This design was run with a modified .lib file in place of the original IHP SG13G2 PDK's. Gate delays, capacitances and power were changed (see the excerpt below), so these are not the results of the original IHP SG13G2. The PDK's .lef, .gds and wire RC files are unchanged.

**src/rtl/mem_port_arbiter.sv**
```systemverilog
// Round-robin arbiter sharing one memory port between instruction fetch (IF) and load/store (D).
// Latency: grant on the edge a request is seen, ready one cycle after mem_ack; minimum 3 cycles per access.
// Backpressure: requesters hold req until their ready pulse; the memory stalls by withholding mem_ack, bounded by a watchdog.
module mem_port_arbiter #(
    parameter int ADDR_W  = 32,
    parameter int DATA_W  = 32,
    parameter int TIMEOUT = 64
) (
    input  logic              clk,
    input  logic              reset,
    input  logic              if_req,
    input  logic [ADDR_W-1:0] if_addr,
    output logic              if_ready,
    output logic [DATA_W-1:0] if_rdata,
    input  logic              d_req,
    input  logic              d_we,
    input  logic [ADDR_W-1:0] d_addr,
    input  logic [DATA_W-1:0] d_wdata,
    output logic              d_ready,
    output logic [DATA_W-1:0] d_rdata,
    output logic              err,
    output logic              mem_req,
    output logic              mem_we,
    output logic [ADDR_W-1:0] mem_addr,
    output logic [DATA_W-1:0] mem_wdata,
    input  logic [DATA_W-1:0] mem_rdata,
    input  logic              mem_ack
);

    localparam int CW = $clog2(TIMEOUT) + 1;
    localparam logic OWN_IF = 1'b0;
    localparam logic OWN_D  = 1'b1;

    typedef enum logic [1:0] {IDLE, BUSY, RESP} state_t;

    state_t            state, state_nxt;
    logic              owner, last_grant, abort;
    logic [CW-1:0]     wd_cnt;
    logic              lat_we;
    logic [ADDR_W-1:0] lat_addr;
    logic [DATA_W-1:0] lat_wdata;
    logic [DATA_W-1:0] if_rdata_q, d_rdata_q;
    logic              grant_vld, grant_d, timeout_hit;

    always_ff @(posedge clk) begin
        if (reset) state <= IDLE;
        else       state <= state_nxt;
    end

    always_comb begin
        state_nxt   = state;
        grant_vld   = 1'b0;
        grant_d     = 1'b0;
        timeout_hit = 1'b0;
        case (state)
            IDLE: begin
                if (if_req || d_req) begin
                    grant_vld = 1'b1;
                    // on a tie the requester that did not win last time goes first
                    grant_d   = d_req && (!if_req || last_grant == OWN_IF);
                    state_nxt = BUSY;
                end
            end
            BUSY: begin
                if (mem_ack) begin
                    state_nxt = RESP;
                end else if (wd_cnt >= CW'(TIMEOUT - 1)) begin
                    timeout_hit = 1'b1;
                    state_nxt   = RESP;
                end
            end
            RESP:    state_nxt = IDLE;
            default: state_nxt = IDLE;
        endcase
    end

    always_ff @(posedge clk) begin
        if (reset) begin
            owner      <= OWN_IF;
            last_grant <= OWN_D;
            abort      <= 1'b0;
            wd_cnt     <= '0;
            lat_we     <= 1'b0;
            lat_addr   <= '0;
            lat_wdata  <= '0;
            if_rdata_q <= '0;
            d_rdata_q  <= '0;
        end else begin
            if (grant_vld) begin
                owner      <= grant_d;
                last_grant <= grant_d;
                wd_cnt     <= '0;
                abort      <= 1'b0;
                lat_addr   <= grant_d ? d_addr : if_addr;
                lat_we     <= grant_d & d_we;
                if (grant_d) lat_wdata <= d_wdata;
            end
            if (state == BUSY) begin
                if (mem_ack) begin
                    abort <= 1'b0;
                    if (!lat_we) begin
                        if (owner == OWN_D) d_rdata_q  <= mem_rdata;
                        else                if_rdata_q <= mem_rdata;
                    end
                end else if (timeout_hit) begin
                    // aborted reads return zero so a stale word is never mistaken for data
                    abort <= 1'b1;
                    if (!lat_we) begin
                        if (owner == OWN_D) d_rdata_q  <= '0;
                        else                if_rdata_q <= '0;
                    end
                end else if (wd_cnt != '1) begin
                    wd_cnt <= wd_cnt + 1'b1;
                end
            end
        end
    end

    assign mem_req   = (state == BUSY);
    assign mem_we    = lat_we;
    assign mem_addr  = lat_addr;
    assign mem_wdata = lat_wdata;
    assign if_ready  = (state == RESP) && (owner == OWN_IF);
    assign d_ready   = (state == RESP) && (owner == OWN_D);
    assign err       = (state == RESP) && abort;
    assign if_rdata  = if_rdata_q;
    assign d_rdata   = d_rdata_q;

endmodule

```
**config.mk**
```make
export PLATFORM = ihp-sg13g2
export DESIGN_NAME = mem_port_arbiter
export DESIGN_NICKNAME = d
export VERILOG_FILES = /design/src/rtl/mem_port_arbiter.sv
export SDC_FILE = /design/constraint.sdc
export NUM_CORES = 1
export LEC_CHECK = 0
export BUFFER_PORTS_ARGS = -buffer_cell sg13g2_buf_2
export CAP_MARGIN = 20
export CELL_PAD_IN_SITES_DETAIL_PLACEMENT = 0
export CELL_PAD_IN_SITES_GLOBAL_PLACEMENT = 1
export CORE_MARGIN = 24
export CORE_UTILIZATION = 30
export CTS_CLUSTER_SIZE = 7
export DETAILED_ROUTE_END_ITERATION = 8
export LIB_FILES = /design/modified/sg13g2_stdcell_typ_1p20V_25C.lib
export MAX_ROUTING_LAYER = Metal4
export PLACE_DENSITY = 0.72
export REMOVE_ABC_BUFFERS = 1
export SLEW_MARGIN = 20
export SYNTH_ARGS = -nofsm -noshare
export SYNTH_HDL_FRONTEND = slang
export SYNTH_SLANG_ARGS = --single-unit
```
**constraint.sdc**
```tcl
create_clock -name clk -period 1.1 [get_ports clk]
set_input_delay 0.22 -clock clk [delete_from_list [all_inputs] [get_ports clk]]
set_output_delay 0.22 -clock clk [all_outputs]
set_load 0.005 [all_outputs]
```
**ihp-sg13g2_excerpts/config.mk**
```make
# Excerpt of ihp-sg13g2/config.mk
# A value set with ?= is a default, which the design's own settings replace.
export DONT_USE_CELLS += \
sg13g2_lgcp_1 \
sg13g2_sighold \
sg13g2_slgcp_1 \
sg13g2_dfrbp_2
export IO_PLACER_V ?= Metal2
export IO_PLACER_H ?= Metal3
export MIN_ROUTING_LAYER    ?= Metal2
export MAX_ROUTING_LAYER    ?= Metal5
```
**ihp-sg13g2_excerpts/tech.lef**
```lef
# Excerpt of ihp-sg13g2/lef/sg13g2_tech.lef
LAYER Metal1
  TYPE ROUTING ;
  DIRECTION HORIZONTAL ;
  PITCH 0.42 ;
  WIDTH 0.16 ;
END Metal1
LAYER Metal2
  TYPE ROUTING ;
  DIRECTION VERTICAL ;
  PITCH 0.48 ;
  WIDTH 0.20 ;
END Metal2
LAYER Metal3
  TYPE ROUTING ;
  DIRECTION HORIZONTAL ;
  PITCH 0.42 ;
  WIDTH 0.20 ;
END Metal3
LAYER Metal4
  TYPE ROUTING ;
  DIRECTION VERTICAL ;
  PITCH 0.48 ;
  WIDTH 0.20 ;
END Metal4
LAYER Metal5
  TYPE ROUTING ;
  DIRECTION HORIZONTAL ;
  PITCH 0.42 ;
  WIDTH 0.20 ;
END Metal5
# Excerpt of ihp-sg13g2/lef/sg13g2_stdcell.lef
SITE CoreSite
  CLASS CORE ;
  SIZE 0.48 BY 3.78 ;
END CoreSite
```
**ihp-sg13g2_excerpts/setRC.tcl**
```tcl
# Excerpt of ihp-sg13g2/setRC.tcl
# kohm/um and pF/um, for estimates until the routed wires are extracted.
set_layer_rc -layer Metal2 -resistance 2.53519E-03 -capacitance 1.69121E-04
set_layer_rc -layer Metal3 -resistance 1.54329E-03 -capacitance 1.82832E-04
set_layer_rc -layer Metal4 -resistance 6.31424E-04 -capacitance 1.66454E-04
set_layer_rc -layer Metal5 -resistance 6.84051E-04 -capacitance 8.57431E-05
set_wire_rc -signal -resistance 2.07259E-03 -capacitance 1.73072E-04
set_wire_rc -clock -resistance 2.48603E-03 -capacitance 1.44812E-04
```
**ihp-sg13g2_excerpts/modified/cells.lib**
```liberty
/* modified .lib: these are not the original PDK's values */
/* Excerpt of the modified library that the flow read. It holds, for a selection of cell families,
   the type with the most total area after synthesis of the first run. Some cells of the worst setup
   path after layout of the first run are included. Delay tables are given for some arcs of that
   path, cut to the rows and columns near its slews and loads. The other tables are samples, cut to
   their first index points. Other cells, attributes and tables are omitted. */
/* /design/modified/sg13g2_stdcell_typ_1p20V_25C.lib (modified) */
library (sg13g2_stdcell_typ_1p20V_25C) {
  delay_model : table_lookup;
  capacitive_load_unit (1,pf);
  leakage_power_unit : "1pW";
  time_unit : "1ns";
  voltage_unit : "1V";
  nom_voltage : 1.2;
  power_lut_template (POWER_7x7ds1) {
    variable_1 : input_transition_time;
    variable_2 : total_output_net_capacitance;
  }
  lu_table_template (TIMING_DELAY_7x7ds1) {
    variable_1 : input_net_transition;
    variable_2 : total_output_net_capacitance;
  }
  power_lut_template (passive_POWER_7x1ds1) {
    variable_1 : input_transition_time;
  }
  cell (sg13g2_a21oi_1) {
    area : 9.072;
    cell_leakage_power : 160.268;
    pin (Y) {
      direction : "output";
      function : "!((A1*A2)+B1)";
      timing () {
        related_pin : "A2";
        timing_sense : negative_unate;
        timing_type : combinational;
        cell_rise (TIMING_DELAY_7x7ds1) {
          index_1 ("0.0186, 0.0966");
          index_2 ("0.001, 0.0234");
          values ( \
            "0.0379124, 0.128651", \
            "0.0573559, 0.15155" \
          );
        }
      }
      internal_power () {
        related_pin : "B1";
        rise_power (POWER_7x7ds1) {
          index_1 ("0.0186, 0.0966, 0.174");
          index_2 ("0.001, 0.0234");
          values ( \
            "0.00119058, 0.00142813", \
            "0.00115902, 0.00129601", \
            "0.00124078, 0.00125537" \
          );
        }
      }
    }
    pin (A1) {
      direction : "input";
      capacitance : 0.00310434;
    }
    pin (A2) {
      direction : "input";
      capacitance : 0.00314097;
    }
    pin (B1) {
      direction : "input";
      capacitance : 0.00296464;
    }
  }
  cell (sg13g2_and2_1) {
    area : 9.072;
    cell_leakage_power : 185.774;
    pin (X) {
      direction : "output";
      function : "(A*B)";
    }
    pin (A) {
      direction : "input";
      capacitance : 0.00246628;
    }
    pin (B) {
      direction : "input";
      capacitance : 0.00246004;
    }
  }
  cell (sg13g2_and3_2) {
    area : 12.7008;
    pin (X) {
      direction : "output";
      function : "(A*B*C)";
      timing () {
        related_pin : "C";
        timing_sense : positive_unate;
        timing_type : combinational;
        cell_fall (TIMING_DELAY_7x7ds1) {
          index_1 ("0.0186, 0.0966");
          index_2 ("0.001, 0.0468");
          values ( \
            "0.0647554, 0.117708", \
            "0.0970626, 0.150598" \
          );
        }
      }
    }
    pin (A) {
      direction : "input";
      capacitance : 0.00247783;
    }
    pin (B) {
      direction : "input";
      capacitance : 0.00244824;
    }
    pin (C) {
      direction : "input";
      capacitance : 0.002452;
    }
  }
  cell (sg13g2_buf_2) {
    area : 9.072;
    pin (X) {
      direction : "output";
      function : "A";
      timing () {
        related_pin : "A";
        timing_sense : positive_unate;
        timing_type : combinational;
        cell_rise (TIMING_DELAY_7x7ds1) {
          index_1 ("0.0186, 0.0966");
          index_2 ("0.0468, 0.078");
          values ( \
            "0.0996996, 0.134274", \
            "0.130131, 0.164668" \
          );
        }
      }
    }
    pin (A) {
      direction : "input";
      capacitance : 0.00350981;
    }
  }
  cell (sg13g2_buf_8) {
    area : 23.5872;
    cell_leakage_power : 1052.89;
    pin (X) {
      direction : "output";
      function : "A";
    }
    pin (A) {
      direction : "input";
      capacitance : 0.0114781;
    }
  }
  cell (sg13g2_dfrbpq_1) {
    area : 48.9888;
    cell_leakage_power : 980.191;
    pin (Q) {
      direction : "output";
      function : "IQ";
      timing () {
        related_pin : "CLK";
        timing_sense : non_unate;
        timing_type : rising_edge;
        cell_fall (TIMING_DELAY_7x7ds1) {
          index_1 ("0.0186, 0.0966, 0.174");
          index_2 ("0.001, 0.0234, 0.039, 0.0648");
          values ( \
            "0.120342, 0.163112, 0.19011, 0.23467", \
            "0.149677, 0.192545, 0.21965, 0.264187", \
            "0.169398, 0.212243, 0.239319, 0.283841" \
          );
        }
      }
    }
    pin (CLK) {
      direction : "input";
      capacitance : 0.00304665;
      internal_power () {
        rise_power (passive_POWER_7x1ds1) {
          index_1 ("0.0186, 0.0966");
          values ( \
            "0.00673855, 0.0065029" \
          );
        }
      }
    }
    pin (D) {
      direction : "input";
      capacitance : 0.00156158;
    }
    pin (RESET_B) {
      direction : "input";
      capacitance : 0.00559533;
    }
    ff (IQ,IQN) {
      clear : "RESET_B'";
      clocked_on : "CLK";
      next_state : "D";
    }
  }
  cell (sg13g2_inv_1) {
    area : 5.4432;
    cell_leakage_power : 73.0837;
    pin (Y) {
      direction : "output";
      function : "!(A)";
      timing () {
        related_pin : "A";
        timing_sense : negative_unate;
        timing_type : combinational;
        cell_rise (TIMING_DELAY_7x7ds1) {
          index_1 ("0.0186, 0.0966");
          index_2 ("0.001, 0.0234");
          values ( \
            "0.0141896, 0.0585789", \
            "0.027485, 0.0878915" \
          );
        }
      }
    }
    pin (A) {
      direction : "input";
      capacitance : 0.00252336;
    }
  }
  cell (sg13g2_nand2_1) {
    area : 7.2576;
    cell_leakage_power : 126.743;
    pin (Y) {
      direction : "output";
      function : "!(A*B)";
      timing () {
        related_pin : "B";
        timing_sense : negative_unate;
        timing_type : combinational;
        cell_fall (TIMING_DELAY_7x7ds1) {
          index_1 ("0.0186, 0.0966");
          index_2 ("0.001, 0.0234");
          values ( \
            "0.0298018, 0.108949", \
            "0.0507402, 0.140301" \
          );
        }
      }
      internal_power () {
        related_pin : "B";
        rise_power (POWER_7x7ds1) {
          index_1 ("0.0186, 0.0966, 0.174");
          index_2 ("0.001, 0.0234");
          values ( \
            "0.00113171, 0.00121731", \
            "0.0010432, 0.00113833", \
            "0.0011107, 0.00110255" \
          );
        }
      }
    }
    pin (A) {
      direction : "input";
      capacitance : 0.00357855;
    }
    pin (B) {
      direction : "input";
      capacitance : 0.00369287;
    }
  }
  cell (sg13g2_nor2b_1) {
    area : 9.072;
    cell_leakage_power : 272.239;
    pin (Y) {
      direction : "output";
      function : "!(A+!B_N)";
      timing () {
        related_pin : "A";
        timing_sense : negative_unate;
        timing_type : combinational;
        cell_rise (TIMING_DELAY_7x7ds1) {
          index_1 ("0.0186, 0.0966");
          index_2 ("0.001, 0.0234");
          values ( \
            "0.0261383, 0.124385", \
            "0.043108, 0.150486" \
          );
        }
      }
    }
    pin (A) {
      direction : "input";
      capacitance : 0.00321583;
    }
    pin (B_N) {
      direction : "input";
      capacitance : 0.00249252;
    }
  }
  cell (sg13g2_o21ai_1) {
    area : 9.072;
    cell_leakage_power : 174.763;
    pin (Y) {
      direction : "output";
      function : "!((A1+A2)*B1)";
      timing () {
        related_pin : "A2";
        timing_sense : negative_unate;
        timing_type : combinational;
        cell_rise (TIMING_DELAY_7x7ds1) {
          index_1 ("0.0186, 0.0966");
          index_2 ("0.001, 0.0234, 0.039");
          values ( \
            "0.0538051, 0.199055, 0.297837", \
            "0.0808656, 0.231833, 0.330939" \
          );
        }
      }
    }
    pin (A1) {
      direction : "input";
      capacitance : 0.00458531;
    }
    pin (A2) {
      direction : "input";
      capacitance : 0.00454322;
    }
    pin (B1) {
      direction : "input";
      capacitance : 0.0043651;
    }
  }
  cell (sg13g2_tiehi) {
    area : 7.2576;
    cell_leakage_power : 69.0987;
    pin (L_HI) {
      direction : "output";
      function : "1";
    }
  }
}
```
The following results are with the modified .lib, not the original.
# Use of the excerpt's cells after synthesis of the first run
[synth_cell_usage]
columns = ["cell_type", "count", "area_um2"]
rows = [
  ["dfrbpq_1", 141, 6907.4],
  ["a21oi_1", 171, 1551.3],
  ["nand2_1", 159, 1154.0],
  ["o21ai_1", 42, 381.0],
  ["buf_8", 12, 283.0],
  ["inv_1", 35, 190.5],
  ["buf_2", 15, 136.1],
  ["nor2b_1", 7, 63.5],
  ["and2_1", 4, 36.3],
  ["and3_2", 1, 12.7],
  ["tiehi", 1, 7.3],
  ["other types (15)", 138, 1251.9],
  ["all cells", 726, 11975.0],
]

# Worst setup path after layout of the first run, arc by arc
# Loads are pin plus wire capacitance. Wire resistance can move a delay away from a plain table lookup.
[layout_launch]
kind = "flip-flop to flip-flop"
launch_clock_arrival_ns = 0.3150
[layout_arcs]
columns = ["cell_type", "pins", "edges", "input_wire_delay_ns", "input_transition_ns", "fanout", "output_load_pF", "arc_delay_ns"]
rows = [
  ["dfrbpq_1", "CLK to Q", "rise to fall", 0.0000, 0.0197, 6, 0.0244, 0.1651],
  ["and3_2", "C to X", "fall to fall", 0.0003, 0.0630, 4, 0.0175, 0.1023],
  ["a21o_1", "A1 to X", "fall to fall", 0.0002, 0.0340, 6, 0.0368, 0.1325],
  ["o21ai_1", "A2 to Y", "fall to rise", 0.0005, 0.0858, 1, 0.0057, 0.1084],
  ["buf_2", "A to X", "rise to rise", 0.0001, 0.0896, 8, 0.0556, 0.1365],
  ["buf_2", "A to X", "rise to rise", 0.0011, 0.0948, 8, 0.0548, 0.1379],
  ["nand2_1", "B to Y", "rise to fall", 0.0003, 0.0935, 1, 0.0044, 0.0636],
  ["a21oi_1", "A2 to Y", "fall to rise", 0.0000, 0.0374, 1, 0.0035, 0.0528],
]
[layout_path_end]
arrival_time_ns = 1.2165
required_time_ns = 1.3218
slack_ns = 0.1053

The following results are with the modified .lib, not the original.
==> results_dict.tcl, run 1 <==
set metrics [dict create \
    io_pins 267 \
    placed_cells 1173 \
    ys_ff_latch 141 \
    rsz0062_at_grt "false" \
    ctsHtreeMaxLevel 5 \
    grt_usage_pct 10.0 \
    fill_cells 2459 \
    cp.buffers_inverters 2 \
    path_delay_family "compound AO/OA/AOI/OAI gates" \
    cts.clk_slew.worst_paths_ns 0.02 \
    startpoint_type "flop" \
    critPathRequiredTime_ns 1.32 \
    synth_area_per_cell_um2 16.5 \
    crit_top_cell "buf_2" \
    drive_above_1_share_pct 29.2 \
    initial_core_util_pct 30.5 \
    yosysSeqAreaShare_pct 57.7 \
    peakVddDrop_v 0.0173 \
    hold_class "input pin to flop" \
    cts_setup_buffers 0 \
    slowest_delay_ns 0.17 \
    dpl_worst_slack_ns 0.0188 \
    vias 6260 \
    tightest_slew_ns 0.217 \
    finalCritPeriodShare_pct 90.4 \
    relSlewSlack_pct 91.3 \
    maxSlewViolCount 0 \
    cts_made_buffers 49 \
    crit_chain "and3_2, a21o_1, o21ai_1, buf_2, buf_2, nand2_1, a21oi_1" \
    cts_hold_buf 0 \
    max_clock_freq_mhz 1010 \
    final-instance-count-excl-fill 1235 \
    power_density_mw_per_mm2 622 \
    first_pass_iters 4 \
    dieHeight_um 248 \
    routed_wl_um 33900 \
    rows 52 \
    drv_fanout 1 \
    cp_max_fo 8 \
    crit_type "flop to flop" \
    nWellTaps 0 \
    synth_cell_types 26 \
    dp_hpwl_um 27400 \
    drc 0 \
    clock_latency_ns 0.32 \
    hold_violations 0 \
    via_per_inst 5.07 \
    reg2reg_slack_ns 0.11 \
    cts.path.max_buffers 3 \
    cts.sink_count 141 \
    setup_ws_ns 0.105 \
    maxCapViolCount 0 \
    portBuffers 266 \
    leakage_nw 1850 \
    crit_path_end_kind "flop" \
    overflow 0 \
    wl_per_cell_um 27.4 \
    tritoncts "built" \
    final_cell_mix "buf_2 (293), a21oi_1 (171), nand2_1 (159), dfrbpq_1 (141), tiehi (141)" \
    power_mw 10.7 \
    status "complete, but fails checks" \
    yosysWarnings 1 \
    areaGrowthSynthToFinish_pct 43.3 \
    synthCells 726 \
    violations "fanout limit" \
    setup_violations 0 \
    n_antenna_cell 0 \
    dieArea_mm2 0.0614 \
    core_area_mm2 0.0392 \
    grt_pass1_wl_um 50200 \
    num-nets-final 1358 \
    netlist_area_mm2 0.0120 \
    finClkSkew_ns 0.00445 \
    mostFrequentLayoutCell "buf_2" \
    first_iter_violations 304 \
    fp.dieW_um 248 \
    antenna_found_initial 0 \
    globalplace.congestion 0.747 \
    grt_max_degree 17 \
    ant_nets 0 \
    crit_slowest_cell "dfrbpq_1" \
    cts-root-buf "buf_8" \
    fin_crit_ns 0.995 \
    arrival_ns 1.22 \
    grt_pass1_vias 6888 \
]
sequential cells by signal, indices dropped and copies added (netlist names), 2 cells and up:
signal,count
mem_addr,32
mem_wdata,32
if_rdata,32
state,2
d_rdata,32
wd_cnt,7
Yosys cell counts (all sizes together):
master,n,area [um^2]
tiehi,1,7.26
inv,36,198
and3,3,38.1
and2,4,36.3
nand2b,3,32.7
nor3,8,79.8
nor2b,7,63.5
nand3,65,590
a21o,2,25.4
buf,66,731
a22oi,2,21.7
dfrbpq,141,6910
o21ai,42,381
a21oi,171,1550
nor2,7,54.4
and4,1,16.3
nand2,167,1240
metal layers:
metal / track usage (%) / up-vias / share of wire, % / wire length [um]
Metal2: 15.7 / 2827 / 48 / 16200
Metal4: 0 / 0 / 0.54 / 183
Metal1: - / 3405 / - / -
Metal3: 13.5 / 28 / 52 / 17500
Metal5: - / - / 0 / 0
report_power, final:
group / total [mW] / switching, mW / internal (mW)
Sequential: 4.57 / 0.109 / 4.46
Clock: 5.03 / 2.23 / 2.80
Combinational: 1.08 / 0.767 / 0.317
cell families after synthesis:
kind of cell	Yosys count	share of synthesized area [%]
simple gates	265	18.0
compound gates	217	16.5
flops	141	57.7
buf+inv	102	7.76
other cells	1	0.0606
stage by stage:
stage               hold slack (ns)  instance area [um^2]  setup TNS (ns)  utilization [%]
finish                       0.0317                 17200               0             43.7
detailed placement            0.221                 15600               0             39.7
global route               0.000846                 17200               0             43.7
CTS                        0.000114                 17200               0             43.7
global placement              0.217                 15600               0             39.6
floorplan                     0.209                 12300         -123.28                -
layout make-up:
type                    instances  area, um^2  area share (%)
multi-input cells             482        4140            24.1
clock buffers                  62        1600            9.31
inverters                      36         198            1.15
repair buffers                373        3300            19.2
tie cells                     141        1020            5.96
flip-flops and latches        141        6910            40.2
worst min-delay path, stage by stage:
cell and delay (ns):
buf_2 0.05, nand2_1 0.03, a21oi_1 0.03
final timing paths:
kind,endpoint,depth (start not counted),startpoint
worst min-delay path,mem_wdata[2],3,d_wdata[2]
worst max register to register,if_rdata[17],7,wd_cnt[0]
worst max-delay path,if_rdata[17],7,wd_cnt[0]
worst min register to register,mem_addr[10],2,mem_addr[10]
timing repair:
action	4_1_cts	5_1_grt
endpoints found under the hold margin	0	0
gates resized for setup	0	1
setup endpoints to repair	0	3
Power figures use the tool's default switching activity.
==> run 2: changes to the inputs <==
==> constraint.sdc (replaced) <==
create_clock -name clk -period 1 [get_ports clk]
set_input_delay 0.2 -clock clk [delete_from_list [all_inputs] [get_ports clk]]
set_output_delay 0.2 -clock clk [all_outputs]
set_load 0.005 [all_outputs]
The following results are with the modified .lib, not the original.
==> run 2 against run 1 <==
The flow still finishes with violations (fanout limit); combinational power is 20% higher; cell count is 4.0% higher; wire length is 0.77% higher; first-iteration DRC count is 15% lower.
==> results_dict.tcl, run 2 (synthesized netlist as in run 1, its figures left out) <==
set metrics [dict create \
    setup_ws_ns 0.0569 \
    crit_path_end_kind "primary output" \
    finalCritPeriodShare_pct 94.3 \
    maxSlewViolCount 0 \
    rsz0062_at_grt "true" \
    first_iter_violations 258 \
    ctsHtreeMaxLevel 5 \
    maxCapViolCount 0 \
    fp.dieW_um 248 \
    wl_metal3_um 17500 \
    cts.sink_count 141 \
    critPathRequiredTime_ns 0.80 \
    arrival_ns 0.74 \
    drive_above_1_share_pct 29.4 \
    grt_usage_pct 10.1 \
    io_pins 267 \
    status "complete, but fails checks" \
    ant_nets 0 \
    areaGrowthSynthToFinish_pct 50.6 \
    globalplace.congestion 0.755 \
    hold_class "input pin to flop" \
    dpl_worst_slack_ns -0.0884 \
    peakVddDrop_v 0.0198 \
    drc 0 \
    tightest_slew_ns 0.221 \
    final_cell_mix "buf_2 (293), a21oi_1 (171), nand2_1 (159), dfrbpq_1 (141), tiehi (141)" \
    wl_per_cell_um 26.6 \
    core_area_mm2 0.0392 \
    cts.path.max_buffers 3 \
    clock_latency_ns 0.32 \
    dp_hpwl_um 27500 \
    reg2reg_slack_ns 0.06 \
    utilization_pct 46.0 \
    dieHeight_um 248 \
    cp_max_fo 3 \
    wl_metal4_um 138 \
    first_pass_iters 4 \
    overflow 0 \
    wl_metal2_um 16500 \
    fin_crit_ns 0.943 \
    dieArea_mm2 0.0614 \
    initial_core_util_pct 30.5 \
    cts_made_buffers 49 \
    mostFrequentLayoutCell "buf_2" \
    cts-root-buf "buf_8" \
    setup_violations 0 \
    n_antenna_cell 0 \
    vias 6369 \
    grt_pass1_wl_um 50600 \
    holdWs_ns 0.0149 \
    grt_max_degree 17 \
    crit_type "flop to primary output" \
    fill_cells 2397 \
    num-nets-final 1407 \
    rows 52 \
    via_per_inst 4.96 \
    cts.clk_slew.worst_paths_ns 0.02 \
    dpl_cell_area_mm2 0.0157 \
    power_density_mw_per_mm2 657 \
    leakage_nw 1810 \
    grt_pass1_vias 7078 \
    violations "fanout limit" \
    final_area_mm2 0.0180 \
    hold_violations 0 \
    nWellTaps 0 \
    antenna_found_initial 0 \
    drv_fanout 1 \
    tritoncts "built" \
    max_clock_freq_mhz 1060 \
    relSlewSlack_pct 91.2 \
    startpoint_type "flop" \
    portBuffers 266 \
    finClkSkew_ns 0.00552 \
    routed_wl_um 34100 \
]
run 2: cell count changes in the layout (fill, tap and decap cells not counted), sizes merged:
| cell | before | now |
|---|---|---|
| dlygate4sd3 | 0 | 43 |
| buf | 435 | 441 |
run 2: layer usage:
layer / track usage [%] / vias to the layer above / part of all wire [%]
Metal1: - / 3494 / -
Metal2: 16.0 / 2841 / 48
Metal4: 0 / 0 / 0.40
Metal3: 13.5 / 34 / 51
Metal5: - / - / 0
run 2: stage by stage:
| step | power (mW) | setup TNS, ns | instances |
|---|---|---|---|
| detailed placement | 6.26 | -0.668 | 1179 |
| global route | 12.5 | -0.00117 | 1284 |
| floorplan | 5.50 | -135.21 | 800 |
| finish | 11.9 | 0 | 1284 |
| CTS | 12.0 | 0 | 1281 |
| global placement | 6.25 | 0 | 1178 |
run 2: critical path: stages (launching register included):
cell,delay [ns]
dfrbpq_1,0.15
nor2b_1,0.10
and2_1,0.10
buf_2,0.07
run 2: path summary, 6_finish.rpt:
check,start,to,cells after the start
setup reg to reg,wd_cnt[1],d_rdata[5],7
hold / removal,d_wdata[5],mem_wdata[5],3
setup / recovery,state[1],if_ready,3
hold reg to reg,mem_addr[5],mem_addr[5],2
run 2: area by class of cell:
type / instances / area, um^2 / share of cell area [%]
multi-input combinational: 482 / 4140 / 23.0
inverter: 36 / 198 / 1.10
clock buffer: 62 / 1600 / 8.86
tie: 141 / 1020 / 5.67
timing repair buffer: 422 / 4170 / 23.1
sequential: 141 / 6910 / 38.3
run 2: where the power goes:
group / switching (mW) / internal [mW]
clock network: 2.45 / 3.08
registers: 0.119 / 4.90
logic: 0.867 / 0.428
run 2: timing repair:
action / 4_1_cts / 5_1_grt
setup endpoints to repair: 8 / 29
resized for setup: 1 / 5
endpoints found under the hold margin: 48 / 3
setup buffers: 0 / 0
hold buffers: 40 / 3
==> run 3: changes to the inputs <==
--- a/config.mk
+++ b/config.mk
@@ -15,9 +15,9 @@
 export DETAILED_ROUTE_END_ITERATION = 8
 export LIB_FILES = /design/modified/sg13g2_stdcell_typ_1p20V_25C.lib
 export MAX_ROUTING_LAYER = Metal4
-export PLACE_DENSITY = 0.72
+export PLACE_DENSITY = 0.75
 export REMOVE_ABC_BUFFERS = 1
-export SLEW_MARGIN = 20
+export SLEW_MARGIN = 10
 export SYNTH_ARGS = -nofsm -noshare
 export SYNTH_HDL_FRONTEND = slang
 export SYNTH_SLANG_ARGS = --single-unit
==> constraint.sdc (replaced) <==
create_clock -name clk -period 0.81 [get_ports clk]
set_input_delay 0.162 -clock clk [delete_from_list [all_inputs] [get_ports clk]]
set_output_delay 0.162 -clock clk [all_outputs]
set_load 0.005 [all_outputs]
The following results are with the modified .lib, not the original.
==> run 3 against run 2 <==
The run ends with fanout limit, setup timing unresolved; non-clock buffer count up 69; global-route usage up 0.34 points; final area up 11%; wire length up 4.4%.
==> results_dict.tcl, run 3 (synthesized netlist as in run 1, its figures left out) <==
set metrics [dict create \
    grt_max_degree 17 \
    violations "fanout limit, setup timing" \
    wl_metal2_um 17800 \
    hold_violations 0 \
    status "complete, but fails checks" \
    overflow 0 \
    max_clock_freq_mhz 1110 \
    fp.dieW_um 248 \
    cts.clk_slew.worst_paths_ns 0.02 \
    rows 52 \
    cts.path.max_buffers 3 \
    drc 0 \
    peakVddDrop_v 0.0127 \
    globalplace.congestion 0.753 \
    setup_ws_ns -0.0938 \
    dp_hpwl_um 27400 \
    finalCritPeriodShare_pct 112 \
    leakage_nw 1740 \
    startpoint_type "flop" \
    clock_latency_ns 0.32 \
    critPathRequiredTime_ns 1.04 \
    portBuffers 266 \
    maxSlewViolCount 0 \
    cts.sink_count 141 \
    areaGrowthSynthToFinish_pct 67.2 \
    final_cell_mix "buf_2 (305), tiehi (141), dfrbpq_1 (140), a21oi_1 (129), nand2_1 (109)" \
    crit_path_end_kind "flop" \
    wl_metal3_um 17600 \
    grt_pass1_wl_um 53200 \
    first_iter_violations 285 \
    utilization_pct 51.0 \
    drive_above_1_share_pct 39.3 \
    grt_pass1_vias 7596 \
    drv_fanout 1 \
    fin_crit_ns 0.904 \
    grt_usage_pct 10.5 \
    n_antenna_cell 0 \
    first_pass_iters 4 \
    relSlewSlack_pct 92.7 \
    routed_wl_um 35600 \
    hold_class "input pin to flop" \
    maxCapViolCount 0 \
    io_pins 267 \
    vias 6780 \
    cts_made_buffers 49 \
    crit_type "flop to flop" \
    dieArea_mm2 0.0614 \
    wl_metal4_um 226 \
    antenna_found_initial 0 \
    dieHeight_um 248 \
    ctsHtreeMaxLevel 5 \
    num-nets-final 1476 \
    ant_nets 0 \
    arrival_ns 1.14 \
    power_density_mw_per_mm2 751 \
    finClkSkew_ns 0.0141 \
    mostFrequentLayoutCell "buf_2" \
    cts-root-buf "buf_8" \
    tritoncts "built" \
    setup_violations 115 \
    rsz0062_at_grt "true" \
    nWellTaps 0 \
    via_per_inst 5.01 \
    dpl_worst_slack_ns -0.0608 \
    tightest_slew_ns 0.182 \
    initial_core_util_pct 30.5 \
    cp_max_fo 6 \
    core_area_mm2 0.0392 \
    wl_per_cell_um 26.3 \
]
[run 3: changes by cell type in the layout (fill, tap and decap cells not counted), moves of 2 or more]
cell           previous run  this run
nand2_1                 159       109
nand2_2                   8        58
a21oi_1                 171       129
a21oi_2                   0        42
buf_8                    38        73
dlygate4sd3_1            43        65
buf_2                   293       305
buf_1                    80        73
buf_16                   16        22
nor3_1                    7         3
nor3_2                    1         5
and2_1                    3         1
and2_2                    1         3
[run 3: layer usage]
| layer | track usage (%) | share of wire (%) | vias up |
|---|---|---|---|
| Metal5 | - | 0 | - |
| Metal4 | 0 | 0.63 | 0 |
| Metal3 | 13.6 | 49 | 61 |
| Metal2 | 17.0 | 50 | 3088 |
| Metal1 | - | - | 3631 |
[run 3: critical path, cell delays in order (launching register included)]
cell and delay, ns:
dfrbpq_1 0.14, buf_2 0.07, nand2b_2 0.04, buf_2 0.07
nor3_2 0.11, o21ai_1 0.08, buf_4 0.11, buf_16 0.08
buf_16 0.06, nand2_2 0.03, a21oi_2 0.03
[run 3: cell type report]
class,instances,area (um^2)
fillers,2265,19200
flip-flops and latches,141,6910
repair buffers,491,5700
multi-input cells,482,4590
clock buffers,62,1600
tie cells,141,1020
inverters,36,201
[run 3: worst paths after layout]
path                                    from           end  slack, ns  depth (start not counted)
worst max-delay path                state[0]   d_rdata[11]      -0.09                         10
worst min-delay path             if_addr[14]  mem_addr[14]       0.04                          3
worst max register to register      state[0]   d_rdata[11]      -0.09                         10
worst min register to register  if_rdata[17]  if_rdata[17]       0.22                          2
[run 3: repair_timing]
| action | CTS | global route |
|---|---|---|
| setup buffers | 25 | 13 |
| hold buffers | 64 | 1 |
| endpoints found under the hold margin | 90 | 1 |
| endpoints found under the setup margin | 119 | 142 |
| gates resized for setup | 95 | 58 |
| pin swaps | 82 | 31 |
[run 3: power breakdown]
part	internal (mW)	switching [mW]	total [mW]
registers	6.05	0.153	6.21
clock network	3.81	3.01	6.82
logic	0.779	1.22	2.00
[run 3: stage by stage]
step | TNS (ns) | hold WS [ns] | std cells | power, mW | cell area [um^2]
finish | -4.76 | 0.0361 | 1353 | 15.0 | 20000
global route | -13.69 | 0.0141 | 1353 | 15.8 | 20000
CTS | -6.15 | 0.00372 | 1345 | 15.1 | 19700
detailed placement | -1.69 | 0.221 | 1200 | 7.89 | 16300
global placement | -0.991 | 0.217 | 1199 | 7.87 | 16300
floorplan | -157.93 | 0.201 | 800 | 6.79 | 12300
